## src/rtl/conv_patch_sched.sv

```systemverilog
`default_nettype none
//==============================================================================
// Module   : conv_patch_sched
// Brief    : One-patch-at-a-time sequencer for the conv tile engine. It pulses
//            conv_reset, presents the kernel and patch, waits for
//            finalCompute and returns the result with a patch index.
//            Optional macro CONV_SCHED_TIMEOUT_EN adds a sticky RUN watchdog.
// Revision : 1.0 - initial release
//==============================================================================
module conv_patch_sched #(
    parameter int KERNEL_SIZE       = 3,
    parameter int INPUT_TILE_SIZE   = 3,
    parameter int INPUT_DATA_WIDTH  = 8,
    parameter int KERNEL_DATA_WIDTH = 8,
    parameter int CHANNELS          = 3,
    parameter int OUTPUT_BIT_WIDTH  = INPUT_DATA_WIDTH + KERNEL_DATA_WIDTH + 8,
    parameter int OUTPUT_TILE_SIZE  = INPUT_TILE_SIZE - KERNEL_SIZE + 1,
    parameter int CONV_RST_CYCLES   = 4,
    parameter int TIMEOUT_CYCLES    = 1024
) (
    input  logic                                                         clk,
    input  logic                                                         reset,
    input  logic                                                         cfg_kernel_we,
    input  logic [KERNEL_SIZE*KERNEL_SIZE*KERNEL_DATA_WIDTH*CHANNELS-1:0]       cfg_kernel,
    input  logic                                                         in_valid,
    output logic                                                         in_ready,
    input  logic [INPUT_TILE_SIZE*INPUT_TILE_SIZE*INPUT_DATA_WIDTH*CHANNELS-1:0] in_data,
    output logic                                                         out_valid,
    input  logic                                                         out_ready,
    output logic [OUTPUT_TILE_SIZE*OUTPUT_TILE_SIZE*OUTPUT_BIT_WIDTH-1:0]       out_data,
    output logic [31:0]                                                  out_patch_idx,
    output logic                                                         conv_reset,
    output logic [KERNEL_SIZE*KERNEL_SIZE*KERNEL_DATA_WIDTH*CHANNELS-1:0]       conv_kernel,
    output logic [INPUT_TILE_SIZE*INPUT_TILE_SIZE*INPUT_DATA_WIDTH*CHANNELS-1:0] conv_inpData,
    input  logic [OUTPUT_TILE_SIZE*OUTPUT_TILE_SIZE*OUTPUT_BIT_WIDTH-1:0]       conv_outData,
    input  logic                                                         conv_finalCompute,
    output logic                                                         busy,
    output logic                                                         err_timeout
);

    localparam int c_KERN_W = KERNEL_SIZE * KERNEL_SIZE * KERNEL_DATA_WIDTH * CHANNELS;
    localparam int c_IN_W   = INPUT_TILE_SIZE * INPUT_TILE_SIZE * INPUT_DATA_WIDTH * CHANNELS;
    localparam int c_OUT_W  = OUTPUT_TILE_SIZE * OUTPUT_TILE_SIZE * OUTPUT_BIT_WIDTH;
    localparam logic [7:0] c_RST_LAST = 8'(CONV_RST_CYCLES - 1);

`ifdef CONV_SCHED_TIMEOUT_EN
    localparam int c_TO_W = $clog2(TIMEOUT_CYCLES + 1);
    localparam logic [c_TO_W-1:0] c_TO_LAST = c_TO_W'(TIMEOUT_CYCLES - 1);
`endif

    typedef enum logic [1:0] {
        S_IDLE = 2'd0,
        S_RST  = 2'd1,
        S_RUN  = 2'd2,
        S_OUT  = 2'd3
    } state_t;

    state_t                r_state;
    logic [c_KERN_W-1:0]   r_shadow;
    logic [c_KERN_W-1:0]   r_conv_kernel;
    logic [c_IN_W-1:0]     r_conv_inp;
    logic [c_OUT_W-1:0]    r_out_data;
    logic [31:0]           r_out_idx;
    logic [31:0]           r_idx;
    logic [7:0]            r_rst_cnt;
    logic                  r_in_ready;
    logic                  r_out_valid;
    logic                  r_conv_reset;
`ifdef CONV_SCHED_TIMEOUT_EN
    logic [c_TO_W-1:0]     r_to_cnt;
    logic                  r_err;
`endif

    always_ff @(posedge clk or negedge reset) begin
        if (!reset) begin
            r_state       <= S_IDLE;
            r_shadow      <= '0;
            r_conv_kernel <= '0;
            r_conv_inp    <= '0;
            r_out_data    <= '0;
            r_out_idx     <= 32'd0;
            r_idx         <= 32'd1;
            r_rst_cnt     <= 8'd0;
            r_in_ready    <= 1'b1;
            r_out_valid   <= 1'b0;
            r_conv_reset  <= 1'b1;
`ifdef CONV_SCHED_TIMEOUT_EN
            r_to_cnt      <= '0;
            r_err         <= 1'b0;
`endif
        end else begin
            if (cfg_kernel_we) begin
                r_shadow <= cfg_kernel;
            end
            case (r_state)
                S_IDLE: begin
                    if (in_valid) begin
                        r_conv_inp    <= in_data;
                        // A kernel written in the accept cycle applies to this patch.
                        r_conv_kernel <= cfg_kernel_we ? cfg_kernel : r_shadow;
                        r_rst_cnt     <= c_RST_LAST;
                        r_in_ready    <= 1'b0;
                        r_state       <= S_RST;
                    end
                end
                S_RST: begin
                    if (r_rst_cnt == 8'd0) begin
                        r_conv_reset <= 1'b0;
                        r_state      <= S_RUN;
`ifdef CONV_SCHED_TIMEOUT_EN
                        r_to_cnt     <= '0;
`endif
                    end else begin
                        r_rst_cnt <= r_rst_cnt - 8'd1;
                    end
                end
                S_RUN: begin
                    if (conv_finalCompute) begin
                        r_out_data  <= conv_outData;
                        r_out_idx   <= r_idx;
                        r_out_valid <= 1'b1;
                        r_state     <= S_OUT;
                    end
`ifdef CONV_SCHED_TIMEOUT_EN
                    // A hung engine still yields a zero result so the stream keeps moving.
                    else if (r_to_cnt == c_TO_LAST) begin
                        r_err       <= 1'b1;
                        r_out_data  <= '0;
                        r_out_idx   <= r_idx;
                        r_out_valid <= 1'b1;
                        r_state     <= S_OUT;
                    end else begin
                        r_to_cnt <= r_to_cnt + 1'b1;
                    end
`endif
                end
                S_OUT: begin
                    if (out_ready) begin
                        r_out_valid  <= 1'b0;
                        r_idx        <= r_idx + 32'd1;
                        r_in_ready   <= 1'b1;
                        r_conv_reset <= 1'b1;
                        r_state      <= S_IDLE;
                    end
                end
                default: r_state <= S_IDLE;
            endcase
        end
    end

    assign in_ready      = r_in_ready;
    assign out_valid     = r_out_valid;
    assign out_data      = r_out_data;
    assign out_patch_idx = r_out_idx;
    assign conv_reset    = r_conv_reset;
    assign conv_kernel   = r_conv_kernel;
    assign conv_inpData  = r_conv_inp;
    assign busy          = (r_state != S_IDLE);

`ifdef CONV_SCHED_TIMEOUT_EN
    assign err_timeout = r_err;
`else
    logic w_unused_timeout;
    assign w_unused_timeout = (TIMEOUT_CYCLES != 0);
    assign err_timeout      = 1'b0;
`endif

endmodule
`default_nettype wire

```

## config.mk

```make
export PLATFORM = asap7
export DESIGN_NAME = conv_patch_sched
export DESIGN_NICKNAME = d
export VERILOG_FILES = /design/src/rtl/conv_patch_sched.sv
export SDC_FILE = /design/constraint.sdc
export NUM_CORES = 1
export LEC_CHECK = 0
export BUFFER_PORTS_ARGS = -buffer_cell BUFx2_ASAP7_75t_R
export CAP_MARGIN = 20
export CORE_MARGIN = 2
export CORE_UTILIZATION = 30
export CORNER = BC
export CTS_BUF_LIST = BUFx4_ASAP7_75t_R BUFx8_ASAP7_75t_R BUFx16f_ASAP7_75t_R
export DETAILED_ROUTE_END_ITERATION = 16
export MAX_ROUTING_LAYER = M5
export PLACE_DENSITY_LB_ADDON = 0.25
export SETUP_SLACK_MARGIN = 5.0
export SLEW_MARGIN = 20
export SYNTH_ARGS = -nofsm -noshare
export SYNTH_HDL_FRONTEND = slang
export SYNTH_SLANG_ARGS = --single-unit
```

## constraint.sdc

```tcl
# times in ps, capacitances in fF
create_clock -name clk -period 290 [get_ports clk]
set_clock_uncertainty 10 [all_clocks]
set_input_delay 14.5 -clock clk [delete_from_list [all_inputs] [get_ports clk]]
set_output_delay 14.5 -clock clk [all_outputs]
set_load 5 [all_outputs]
```

# --- Word level (Yosys, flattened, before mapping) ---
# Index checks and enable logic that the tools add are counted.
totals:
  inputBits: 462
  output_inout_bits: 493
  regBits: 749
classes:
  n_mux: 17
  n_eq_ne: 8
  add_sub_neg: 2
  reduce_logical: 15
ops:
  columns: ["cell", "n"]
  rows:
  - ["2-to-1 mux 216 bit", 1]
  - ["adder 32 x 1 -> 32 bit, second input constant", 1]
  - ["2-to-1 mux 8 bit", 2]
  - ["one-hot mux 8 bit (2 select lines)", 1]
  - ["AND reduction 3 bit", 4]
  - ["inequality test 2 bit, second input constant", 5]
  - ["nonzero test 2 bit", 5]
  - ["logical NOT 8 bit", 1]
  - ["2-to-1 mux 2 bit", 4]
  - ["one-hot mux 2 bit (4 select lines)", 1]
  - ["subtractor 8 x 1 -> 8 bit, second input constant", 1]
  - ["one-hot mux 1 bit (2 select lines)", 3]
  - ["AND reduction 2 bit", 3]
  - ["2-to-1 mux 1 bit", 5]
  - ["== test 2 bit, second input constant", 2]
  - ["AND reduction 4 bit", 1]
  - ["== test 2 x 1 -> 1 bit, second input constant", 1]
  - ["logical NOT 2 bit", 1]

# --- Longest topological paths before layout ---
# Gate-level depths: netlist (run 1).
depth:
  ltp_word: 3
  mapped_depth: 6

# --- Least setup slack after synthesis (run 1) ---
# OpenSTA, ideal clock, no wires.
synth_timing:
  path_type: "register to register"
  start: "reg r_idx[2]"
  end: "reg r_idx[12]"
  path_slack_ps: 64.6
  required_ps: 265.3
  n_path_buf: 1
  period_less_slack_ps: 225.4
  arrival_ps: 200.7
  path_stages_with_launch: 6
  setup_ps: 14.7
  cell_sequence: "DFFASRHQNx1 > OR4x1 > OR5x1 > BUFx6f > OR4x1 > XOR2x2"
synth_via:
  elab_chain_cells: 1
synth_rtl:
  columns: ["element", "line", "rtl"]
  rows:
  - ["start, declared", "64", "logic [31:0] r_idx;"]
  - ["start signal, assigned", "140", "r_idx <= r_idx + 32'd1;"]
  - ["adder 32 x 1 -> 32 bit", "140", null]
# Every way passes these cells.
# A chain may end at the register's enable or synchronous reset.

# --- Worst setup path after layout (run 1) ---
layout_timing:
  start: "reg r_state[0]"
  end: "reg r_conv_inp[30] (netlist: conv_inpData[30])"
layout_via:
  elab_chain_cells: 2
layout_rtl:
  columns: ["element", "line", "rtl"]
  rows:
  - ["start, declared", "58", "state_t r_state;"]
  - ["start signal, assigned", "76", "r_state <= S_IDLE;"]
  - ["start signal, assigned", "103", "r_state <= S_RST;"]
  - ["start signal, assigned", "109", "r_state <= S_RUN;"]
  - ["logical NOT 2 bit", "95", "case (r_state)"]
  - ["AND reduction 2 bit (no line)", null, null]
  - ["end signal, assigned", "98", "r_conv_inp <= in_data;"]
  - ["end, declared", "61", "logic [c_IN_W-1:0] r_conv_inp;"]
# Every way passes these cells.

==> summary.txt, run 1 <==
Run status
  – Status: finished with violations
  – Violated checks: negative hold slack, negative setup slack

Timing
  – Pins Over Slew Limit: 0
  – Fin crit share: 101%
  – Slew HR: 33.1%
  – Tmin final: about 300 ps
  – Worst Tran Pin Value: 214 ps
  – Max Fclk: roughly 3400 MHz
  – Setup WS post-layout: -2.53 ps
  – Final hold slack: -22.1 ps
  – RSZ-0062 raised after global routing: no
  – Final count of hold timing violations: 260
  – Final Setup Violations: 6

Clock tree
  – Root Driver: BUFx8
  – Worst-Skew Late Latency: 79 ps
  – Clock-pin slew on the worst setup and hold paths: 15 ps
  – H-tree Lvls: 2
  – CTS tree: done
  – Clock buffer depth: 3
  – TritonCTS Buffers: between 40 and 50
  – CTS Sinks: 749

Placed design
  – HPWL Detailed: approximately 10,000 um
  – Dpl ws: 32.3 ps
  – Inst Count DP: 4,931
  – IO Port Bufs: 953
  – GP Congestion: roughly 0.63

Final layout
  – Fillers: a little over 7k
  – Fraction of layout cells with a size suffix above 1: 59.2%
  – Layout Cells excl Fill: 7,210
  – Final Net Count: around 7.3k
  – Final antenna diode count: 0
  – Synth-to-Final Area Change: 62.5%

Global routing
  – Vias in the first global route: about 34k
  – Total GRT Usage: 11.3%
  – Gr ovfl total: 0
  – Largest net degree at the start of global routing: 92
  – Global-route wire length before repair: 20,200 um

Synth
  – Post-synth top area cell: DFFASRHQNx1
  – Mapped Cells: ~3.0k
  – Register area share after synthesis: around 60%
  – Post-Syn Area: 460 um^2
  – Synth area leaders: DFFASRHQNx1 62%, AO21x1 8.8%, AND2x2 8.6%
  – Synth top area share: 61.7%
  – Avg Cell Area, Syn: 0.156 um^2
  – Yosys cell types: 28
  – Yosys reg bits: 749
  – Synth warn: 1

Route
  – WL M2: slightly above 5000 um
  – Iter 0 DRT Violations: just under 900
  – M4 WL post-DR: 2050 um
  – WL M3: roughly 7100 um
  – Drt total wl: 15,200 um
  – Via count: 42.4k
  – DRC errors left: 0
  – Routed Antenna Nets: 0
  – Vias per inst: between 5 and 6
  – Top Layer Used: M5
  – DR pass1 iterations: 4
  – Per-cell routed wire length: 2.11 um

Floorplan
  – Die Area: about 0.0019 mm^2
  – Initial core utilization: 30.3%
  – I/O pin count: 955
  – Core area: 0.00152 mm^2
  – Die height: approximately 43 um
  – # rows: 144
  – Die width: about 43 um

Power and ir drop
  – P_leak: between 400 and 500 nW
  – Worst VDD drop: 0.00490 V
  – Pwr dens: 9030 mW/mm^2

Critical path
  – Critical-path cell list: NAND3x2 -> BUFx6f -> BUFx16f -> AO21x1 -> BUFx2
  – Critical Path RT: 343 ps
  – Largest stage delay, worst path: around 66 ps
  – Startpoint types: flip-flop
  – CP arrival: 345 ps
  – R2r startpoint: r_state[0]$_DFFE_PN0P_
  – CP startpoint: r_state[0]$_DFFE_PN0P_
  – Critical path class: reg2reg
  – Max FO, Critical Path: 73
  – CP max-delay cell: DFFASRHQNx1
  – Worst Setup End Kind: flip-flop

Worst hold path
  – HP Class: in2reg
  – Hold wc startpoint: cfg_kernel[149]

Job
  – Max Cap Violations: 0
what timing repair did:
item	CTS	global route
setup buffers	0	0
hold endpoints to repair	989	713
hold buffers	1003	1202
cell type report:
type	count	area (um^2)	share of cell area (%)
Sequential cell	749	284	38.0
Timing Repair Buffer	3234	239	32.0
Multi-Input combinational cell	1543	143	19.1
Tie cell	750	32.8	4.39
Inverter	500	21.9	2.93
Clock buffer	55	14.7	1.97
Tap cell	361	10.5	1.41
Clock inverter	18	2.23	0.298
cells in the mapped netlist, drive strengths merged:
cell type	count
DFFASRHQN	749
INV	500
AO21	461
AND2	454
NAND2	253
OA21	251
BUF	164
XOR2	27
OR3	21
OR4	20
NOR2	11
OR5	11
OAI21	7
OR2	6
AND3	4
AND4	3
XNOR2	3
AO32	2
AOI211	2
AOI21	2
NAND3	2
AND5	1
OA211	1
OAI22	1
TIEHI	1
TIELO	1
path summary, 6_finish.rpt:
kind | endpoint | slack, ps | cells past startpoint
max in group asynchronous | conv_kernel[163]$_DFFE_PN0P_ | 80 | 9
max | conv_inpData[30]$_DFFE_PN0P_ | -3 | 5
min reg2reg | conv_reset$_DFFE_PN1P_ | 29 | 1
min in group asynchronous | conv_kernel[123]$_DFFE_PN0P_ | 14 | 7
min | r_shadow[149]$_DFF_PN0_ | -22 | 5
max reg2reg | conv_inpData[30]$_DFFE_PN0P_ | -3 | 5
sequential cells by signal (all words and copies together) (netlist names):
signal	cells
r_rst_cnt	8
out_data	24
out_patch_idx	32
conv_reset	1
in_ready	1
conv_inpData	216
r_idx	32
conv_kernel	216
out_valid	1
r_state	2
r_shadow	216
through the flow:
step	setup TNS [ps]	total power, mW	utilization, %	cell area, um^2
2_1_floorplan	0	3.08	-	493
3_3_place_gp	0	3.34	37.5	570
3_5_place_dp	0	3.35	37.5	570
4_1_cts	0	6.52	43.4	660
5_1_grt	0	6.95	49.2	748
6_report	-6.59	6.75	49.2	748
where the power goes:
| group | leakage [nW] | switching [mW] | total, mW | internal, mW |
|---|---|---|---|---|
| Sequential | 80.2 | 0.0601 | 2.68 | 2.62 |
| Clock | 15.7 | 1.43 | 2.89 | 1.46 |
| Combinational | 321 | 0.504 | 1.19 | 0.682 |
| Total | 417 | 1.99 | 6.75 | 4.76 |
layer usage:
layer  GRT usage, %  vias up
M6                -        0
M2             18.4    22804
M4             4.93      658
M7                -        -
M3             16.1     2905
M1                -    16052
M5             3.60        0
layout by cell type, fill, tap and decap left out, types with 6 or more instances in the layout:
cell type	Yosys	layout
AO21x1	461	461
BUFx3	1	49
BUFx8	0	13
NOR2x1	11	10
BUFx4	0	6
INVx1	500	499
OAI21x1	7	7
DFFASRHQNx1	749	749
OR3x1	21	21
AND2x2	454	454
OR2x2	6	6
TIEHIx1	1	749
INVx3	0	8
OA21x2	251	251
OR5x1	11	11
BUFx2	161	3156
BUFx16f	0	39
XOR2x2	27	27
NAND2x1	253	253
OR4x1	20	20
BUFx6f	2	25
worst max-delay path, delay by kind of cell, from the launching register on:
kind	cells	cell delay, ps
AOI/OAI and AO/OA	1	29
DFF	1	66
and+or+nand+nor	1	37
buffers and inverters	3	58
cells by family after synthesis:
family	share of synthesized area, %
DFF	61.7
AOI/OAI and AO/OA	14.7
and+or+nand+nor	15.1
other	0.0190
xor gates and xnor gates	1.05
buffers and inverters	7.38
Note: power is estimated with default switching activity, not from simulation.
==> inputs of run 2 (changes only) <==
==> constraint.sdc (replaced) <==
# times in ps, capacitances in fF
create_clock -name clk -period 350 [get_ports clk]
set_clock_uncertainty 10 [all_clocks]
set_input_delay 52.5 -clock clk [delete_from_list [all_inputs] [get_ports clk]]
set_output_delay 52.5 -clock clk [all_outputs]
set_load 5 [all_outputs]
==> run 2 against run 1 <==
Net effect:
- highest routed layer unchanged
- sequential power is 17% lower
- critical endpoint is now conv_kernel[34]$_DFFE_PN0P_
- largest cell class unchanged
- the flow now finishes without violations
- via count fell by 12%
- critical path depth down 2
- flip-flop and latch count did not move
- routed wire length down 8.3%
- combinational power fell by 31%
- worst hold slack better by 29 ps
- clock-buffer cell count up 5
==> summary.txt, run 2 (synthesized netlist as in run 1, its figures left out) <==
Global routing
  – Vias in the first global route: 34.0k
  – Largest net degree at the start of global routing: 100
  – Global-route wire length before repair: 20,200 um
  – Total GRT Usage: between 10 and 15%
  – Gr ovfl total: 0

Clock tree
  – CTS resizes: 0
  – TritonCTS Buffers: 42
  – Worst-Skew Late Latency: approximately 78 ps
  – CTS tree: done
  – CTS Sinks: 749
  – Post-CTS Repair Setup Buffers: 0
  – Clock buffer depth: 3
  – Root Driver: BUFx8
  – H-tree Lvls: 2
  – Clock-pin slew on the worst setup and hold paths: 16 ps

Critical path
  – Startpoint types: flip-flop
  – Critical path class: reg2reg
  – Worst Setup End Kind: flip-flop
  – Critical-path cell list: AND3x4 -> BUFx6f -> AO21x1
  – Max FO, Critical Path: 48
  – CP max-delay cell: DFFASRHQNx1
  – CP arrival: roughly 340 ps
  – CP top delay family: flip-flops
  – Critical Path RT: 406 ps
  – CP bufs+invs: 1
  – Largest stage delay, worst path: 81 ps

Timing
  – Worst Tran Pin Value: 206 ps
  – Setup WS post-layout: between 60 and 70 ps
  – Final TNS setup: 0 ps
  – Max Fclk: 3510 MHz
  – Final count of hold timing violations: 0
  – Fin crit share: approximately 81%
  – Pins Over Slew Limit: 0
  – Final Setup Violations: 0
  – Tmin final: approximately 280 ps
  – RSZ-0062 raised after global routing: no
  – Slew HR: ~36%

Power and ir drop
  – Internal power: 3.91 mW
  – P_sw: between 1.5 and 2 mW
  – Design Power: between 5 and 6 mW
  – Clock power frac: 44.9%
  – Sequential share of power: 40.2%
  – P_leak: 363 nW
  – Combinational share of power: 14.9%
  – Pwr dens: 8180 mW/mm^2
  – Sw Ratio: 29.1%
  – Worst VDD drop: around 0.0044 V

Route
  – Per-cell routed wire length: 2.25 um
  – Iter 0 DRT Violations: 800
  – Routed Antenna Nets: 0
  – DR pass1 iterations: 4
  – Vias per inst: 6.04
  – Via count: 37.5k
  – DRC errors left: 0
  – Drt total wl: 14,000 um

Final layout
  – Most frequent cells in the layout: 2,168 x BUFx2, 749 x DFFASRHQNx1, 749 x TIEHIx1
  – Design Area, Final: 675 um^2
  – Area of the multi-input gates: 143 um^2
  – Fillers: 7,547
  – Reg area: 284 um^2
  – Leading cell type in the layout, fill and taps excluded: BUFx2
  – Final Net Count: 6,278
  – Final antenna diode count: 0
  – Synth-to-Final Area Change: 46.6%
  – Fraction of layout cells with a size suffix above 1: 52.2%

Placed design
  – IO Port Bufs: 953
  – Placed cell areas: 568 um^2
  – GP Congestion: 0.630
  – Dpl ws: 80.2 ps
  – HPWL Detailed: 10,200 um

Floorplan
  – Initial core utilization: 30.3%
  – # rows: 144
  – Core area: 0.00152 mm^2
  – Die Area: 0.00186 mm^2
  – Die height: 43.2 um
  – Die width: 43.2 um
  – I/O pin count: 955

Worst hold path
  – HP Class: in2reg

Run status
  – Status: completed

Job
  – Max Cap Violations: 0
## run 2: cell count changes in the layout (fill, tap and decap cells not counted), moves of 2 or more
| cell | delta |
|---|---|
| INVx3 | -3 |
| BUFx2 | -988 |
| INVx2 | +2 |
| CKINVDCx6p67 | -2 |
| BUFx3 | -15 |
| INVx4 | +2 |
## run 2: path summary, 6_finish.rpt
path	from	endpoint	slack, ps	depth (start not counted)
worst min register to register	conv_reset$_DFFE_PN1P_	conv_reset$_DFFE_PN1P_	29	1
max in group asynchronous	reset	conv_inpData[201]$_DFFE_PN0P_	214	5
worst max register to register	r_state[0]$_DFFE_PN0P_	conv_kernel[34]$_DFFE_PN0P_	65	3
min in group asynchronous	reset	conv_inpData[128]$_DFFE_PN0P_	23	4
worst min-delay path	cfg_kernel[10]	r_shadow[10]$_DFF_PN0_	7	4
worst max-delay path	r_state[0]$_DFFE_PN0P_	conv_kernel[34]$_DFFE_PN0P_	65	3
## run 2: routing by layer
layer,track usage (%),wire (um)
M6,-,0
M2,18.4,4870
M7,-,0
M3,15.9,6270
M4,4.63,1880
M5,3.74,961
## run 2: area by class of cell
cell class              count  area share (%)
flip-flops and latches    749            42.1
repair buffers           2230            24.5
multi-input cells        1543            21.1
tie cells                 750            4.86
inverters                 500            3.25
clock buffers              60            2.34
well taps                 361            1.56
clock inverters            18           0.279
## run 2: repair_timing
item,4_1_cts,5_1_grt
setup endpoints to repair,0,0
hold buffers,1000,216
endpoints found under the hold margin,736,108
## run 2: power groups by stage
stage | sequential [mW] | combinational [mW] | clock, mW
6_report | 2.22 | 0.823 | 2.48
3_3_place_gp | 2.27 | 0.498 | 0
2_1_floorplan | 2.27 | 0.289 | 0
3_5_place_dp | 2.27 | 0.501 | 0
4_1_cts | 2.22 | 0.763 | 2.52
5_1_grt | 2.22 | 0.866 | 2.61
## run 2: metrics by stage
step / cells / hold slack [ps] / util (%)
after floorplan: 3706 / 16.7 / -
after global placement: 4917 / 28.6 / 37.4
after detailed placement: 4917 / 28.7 / 37.4
after CTS: 5995 / -22.3 / 43.4
after global routing: 6211 / 0.485 / 44.4
final: 6211 / 6.92 / 44.4
## run 2: tightest hold or removal path: cells and delay by family
family                 cells  cell delay [ps]
AOI/OAI and AO/OA          1               17
buffers and inverters      3               36
==> inputs of run 3 (changes only) <==
ABC_AREA = 1   (was default)
clock period = 260 ps   (was 350 ps; I/O delays follow)
==> run 3 against run 2 <==
Net effect:
- cell count up 13%
- die area is 2.2% higher
- via count up 13%
- combinational power grew to 13 times the previous value
- sequential power grew to 3.2 times the previous value
- non-clock buffer count increased by 688
- synthesized cell count rose by 4.9%
- routed wire length up 13%
- flip-flop and latch count did not move
- clock power up 31%
- design area rose by 8.9%
==> summary.txt, run 3 <==
Critical path
  – CP arrival: 193 ps
  – R2r startpoint: r_state[1]$_DFFE_PN0P_
  – Path depth of the worst reg2reg path: 8
  – Flop2flop setup slack: 22 ps
  – Crit path capture: busy
  – CP startpoint: r_state[0]$_DFFE_PN0P_
  – Capturing point of the worst reg2reg path: out_data[23]$_DFFE_PN0P_
  – Critical Path RT: 211 ps
  – Critical path class: reg2out
  – Worst Setup End Kind: output port
  – Max FO, Critical Path: 5
  – Startpoint types: flip-flop

Synth
  – Commonest cells post-synth: 749 x DFFASRHQNx1, 709 x AO21x1, 699 x NOR2x1
  – Register area share after synthesis: 60.2%
  – Synth warn: 1
  – Cell with the most instances after synthesis: DFFASRHQNx1
  – Yosys reg bits: 749
  – Synth top area share: 60.2%
  – Yosys cell types: 28
  – Avg Cell Area, Syn: 0.152 um^2
  – Post-Syn Area: 471 um^2
  – Post-synth top area cell: DFFASRHQNx1
  – Asr flop ratio synth: 100%
  – Mapped Cells: 3,103
  – Synth area leaders: DFFASRHQNx1 60%, AO21x1 13%, NOR2x1 13%
  – Synth Flop Type: DFFASRHQNx1

Final layout
  – Design Area, Final: 735 um^2
  – Layout Cells excl Fill: ~7.0k
  – Area of the multi-input gates: about 150 um^2
  – Fillers: roughly 7.5k
  – Final Net Count: 7,107
  – Reg area: 284 um^2
  – Synth-to-Final Area Change: 56.0%
  – Leading cell type in the layout, fill and taps excluded: BUFx2
  – Fraction of layout cells with a size suffix above 1: 45.6%
  – Most frequent cells in the layout: 2,799 x BUFx2, 749 x DFFASRHQNx1, 749 x TIEHIx1
  – Final antenna diode count: 0

Global routing
  – Total GRT Usage: a little under an eighth
  – Gr ovfl total: 0
  – Largest net degree at the start of global routing: 70
  – Vias in the first global route: approximately 35k
  – Global-route wire length before repair: 21,400 um

Placed design
  – Placed cell areas: between 500 and 600 um^2
  – Dpl ws: 44.9 ps
  – IO Port Bufs: 953
  – GP Congestion: 0.645
  – Inst Count DP: 5,115
  – HPWL Detailed: 11,300 um

Floorplan
  – Die Area: 0.00190 mm^2
  – Core area: 0.00156 mm^2
  – Initial core utilization: 30.2%
  – I/O pin count: 955
  – Die height: 43.6 um
  – Die width: 43.6 um
  – # rows: 146

Timing
  – Setup WS post-layout: between 15 and 20 ps
  – Fin crit share: ~93%
  – Tmin final: ~240 ps
  – Worst Tran Pin Value: 152 ps
  – Final Setup Violations: 0
  – Pins Over Slew Limit: 0
  – Slew HR: 52.5%
  – Max Fclk: 4130 MHz
  – Final TNS setup: 0 ps
  – RSZ-0062 raised after global routing: no
  – Final count of hold timing violations: 0

Clock tree
  – Clock buffer depth: 3
  – CTS tree: done
  – CTS Sinks: 749
  – TritonCTS Buffers: 42
  – Root Driver: BUFx8
  – H-tree Lvls: 2
  – Worst-Skew Late Latency: 83 ps
  – Clock-pin slew on the worst setup and hold paths: 19 ps

Route
  – Drt total wl: 15,800 um
  – Via count: 42.3k
  – Per-cell routed wire length: 2.24 um
  – DR pass1 iterations: 5
  – Iter 0 DRT Violations: between 900 and 1k
  – Vias per inst: 6.00
  – Routed Antenna Nets: 0
  – DRC errors left: 0

Job
  – Max Cap Violations: 0

Power and ir drop
  – Worst VDD drop: 0.0103 V
  – P_leak: about 340 nW
  – Pwr dens: 28,400 mW/mm^2

Worst hold path
  – HP Class: in2reg

Run status
  – Status: completed
==> run 3: final cells by class <==
| cell class | count | share of cell area, % |
|---|---|---|
| sequential | 749 | 38.6 |
| inverter | 560 | 3.36 |
| timing repair buffer | 2918 | 29.7 |
| tap | 366 | 1.45 |
| tie | 750 | 4.46 |
| clock buffer | 53 | 1.96 |
| clock inverter | 24 | 0.349 |
| multi-input combinational | 1624 | 20.1 |
==> run 3: kinds of logic (layout without fill, tap and decap cells) <==
kind of cell	Yosys count	after routing	synth area share, %
flops	749	749	60.2
compound gates	743	743	14.0
other cells	2	750	0.0186
simple gates	861	861	16.7
xor+xnor	20	20	0.684
buf+inv	728	3555	8.37
==> run 3: power breakdown <==
part           total, mW  switching, mW  internal (mW)
logic               10.5           5.86           4.65
registers           7.14           1.11           6.03
clock network       3.25           1.63           1.62
total               20.9           8.60           12.3
==> run 3: critical path: stages, from the launching register on <==
cell and delay [ps]:
DFFASRHQNx1 48, BUFx6f 20, AND2x2 15, INVx1 9
BUFx3 19
==> run 3: worst min path at each step <==
| stage | from | endpoint | slack [ps] | cells after the start |
|---|---|---|---|---|
| floorplan | reset | conv_reset$_DFFE_PN1P_ | 3 | 0 |
| global placement | conv_reset$_DFFE_PN1P_ | conv_reset$_DFFE_PN1P_ | 30 | 1 |
| detailed placement | conv_reset$_DFFE_PN1P_ | conv_reset$_DFFE_PN1P_ | 29 | 1 |
| CTS | cfg_kernel[25] | r_shadow[25]$_DFF_PN0_ | -46 | 2 |
| global route | cfg_kernel[201] | r_shadow[201]$_DFF_PN0_ | -0.04 | 6 |
| finish | in_data[71] | conv_inpData[71]$_DFFE_PN0P_ | 5 | 6 |
==> run 3: stage by stage <==
step | hold WS (ps) | total power [mW] | util, %
floorplan | 3.21 | 13.5 | -
global placement | 30.1 | 16.1 | 37.4
finish | 5.36 | 20.9 | 47.1
CTS | -45.5 | 20.5 | 43.3
detailed placement | 29.4 | 16.2 | 37.4
global route | -0.0379 | 21.6 | 47.1
==> run 3: per-layer routing <==
layer,wire length [um],up-vias,GRT usage [%]
M5,974,0,3.53
M1,-,15785,-
M7,0,-,-
M4,1950,678,4.33
M3,7450,2945,17.3
M6,0,0,-
M2,5430,22853,19.3
==> run 3: repair_timing <==
| action | in CTS | in global routing |
|---|---|---|
| hold buffers | 1041 | 808 |
| hold endpoints to repair | 745 | 540 |
| resized for setup | 2 | 1 |
| endpoints found under the setup margin | 1 | 1 |
| setup buffers | 2 | 1 |
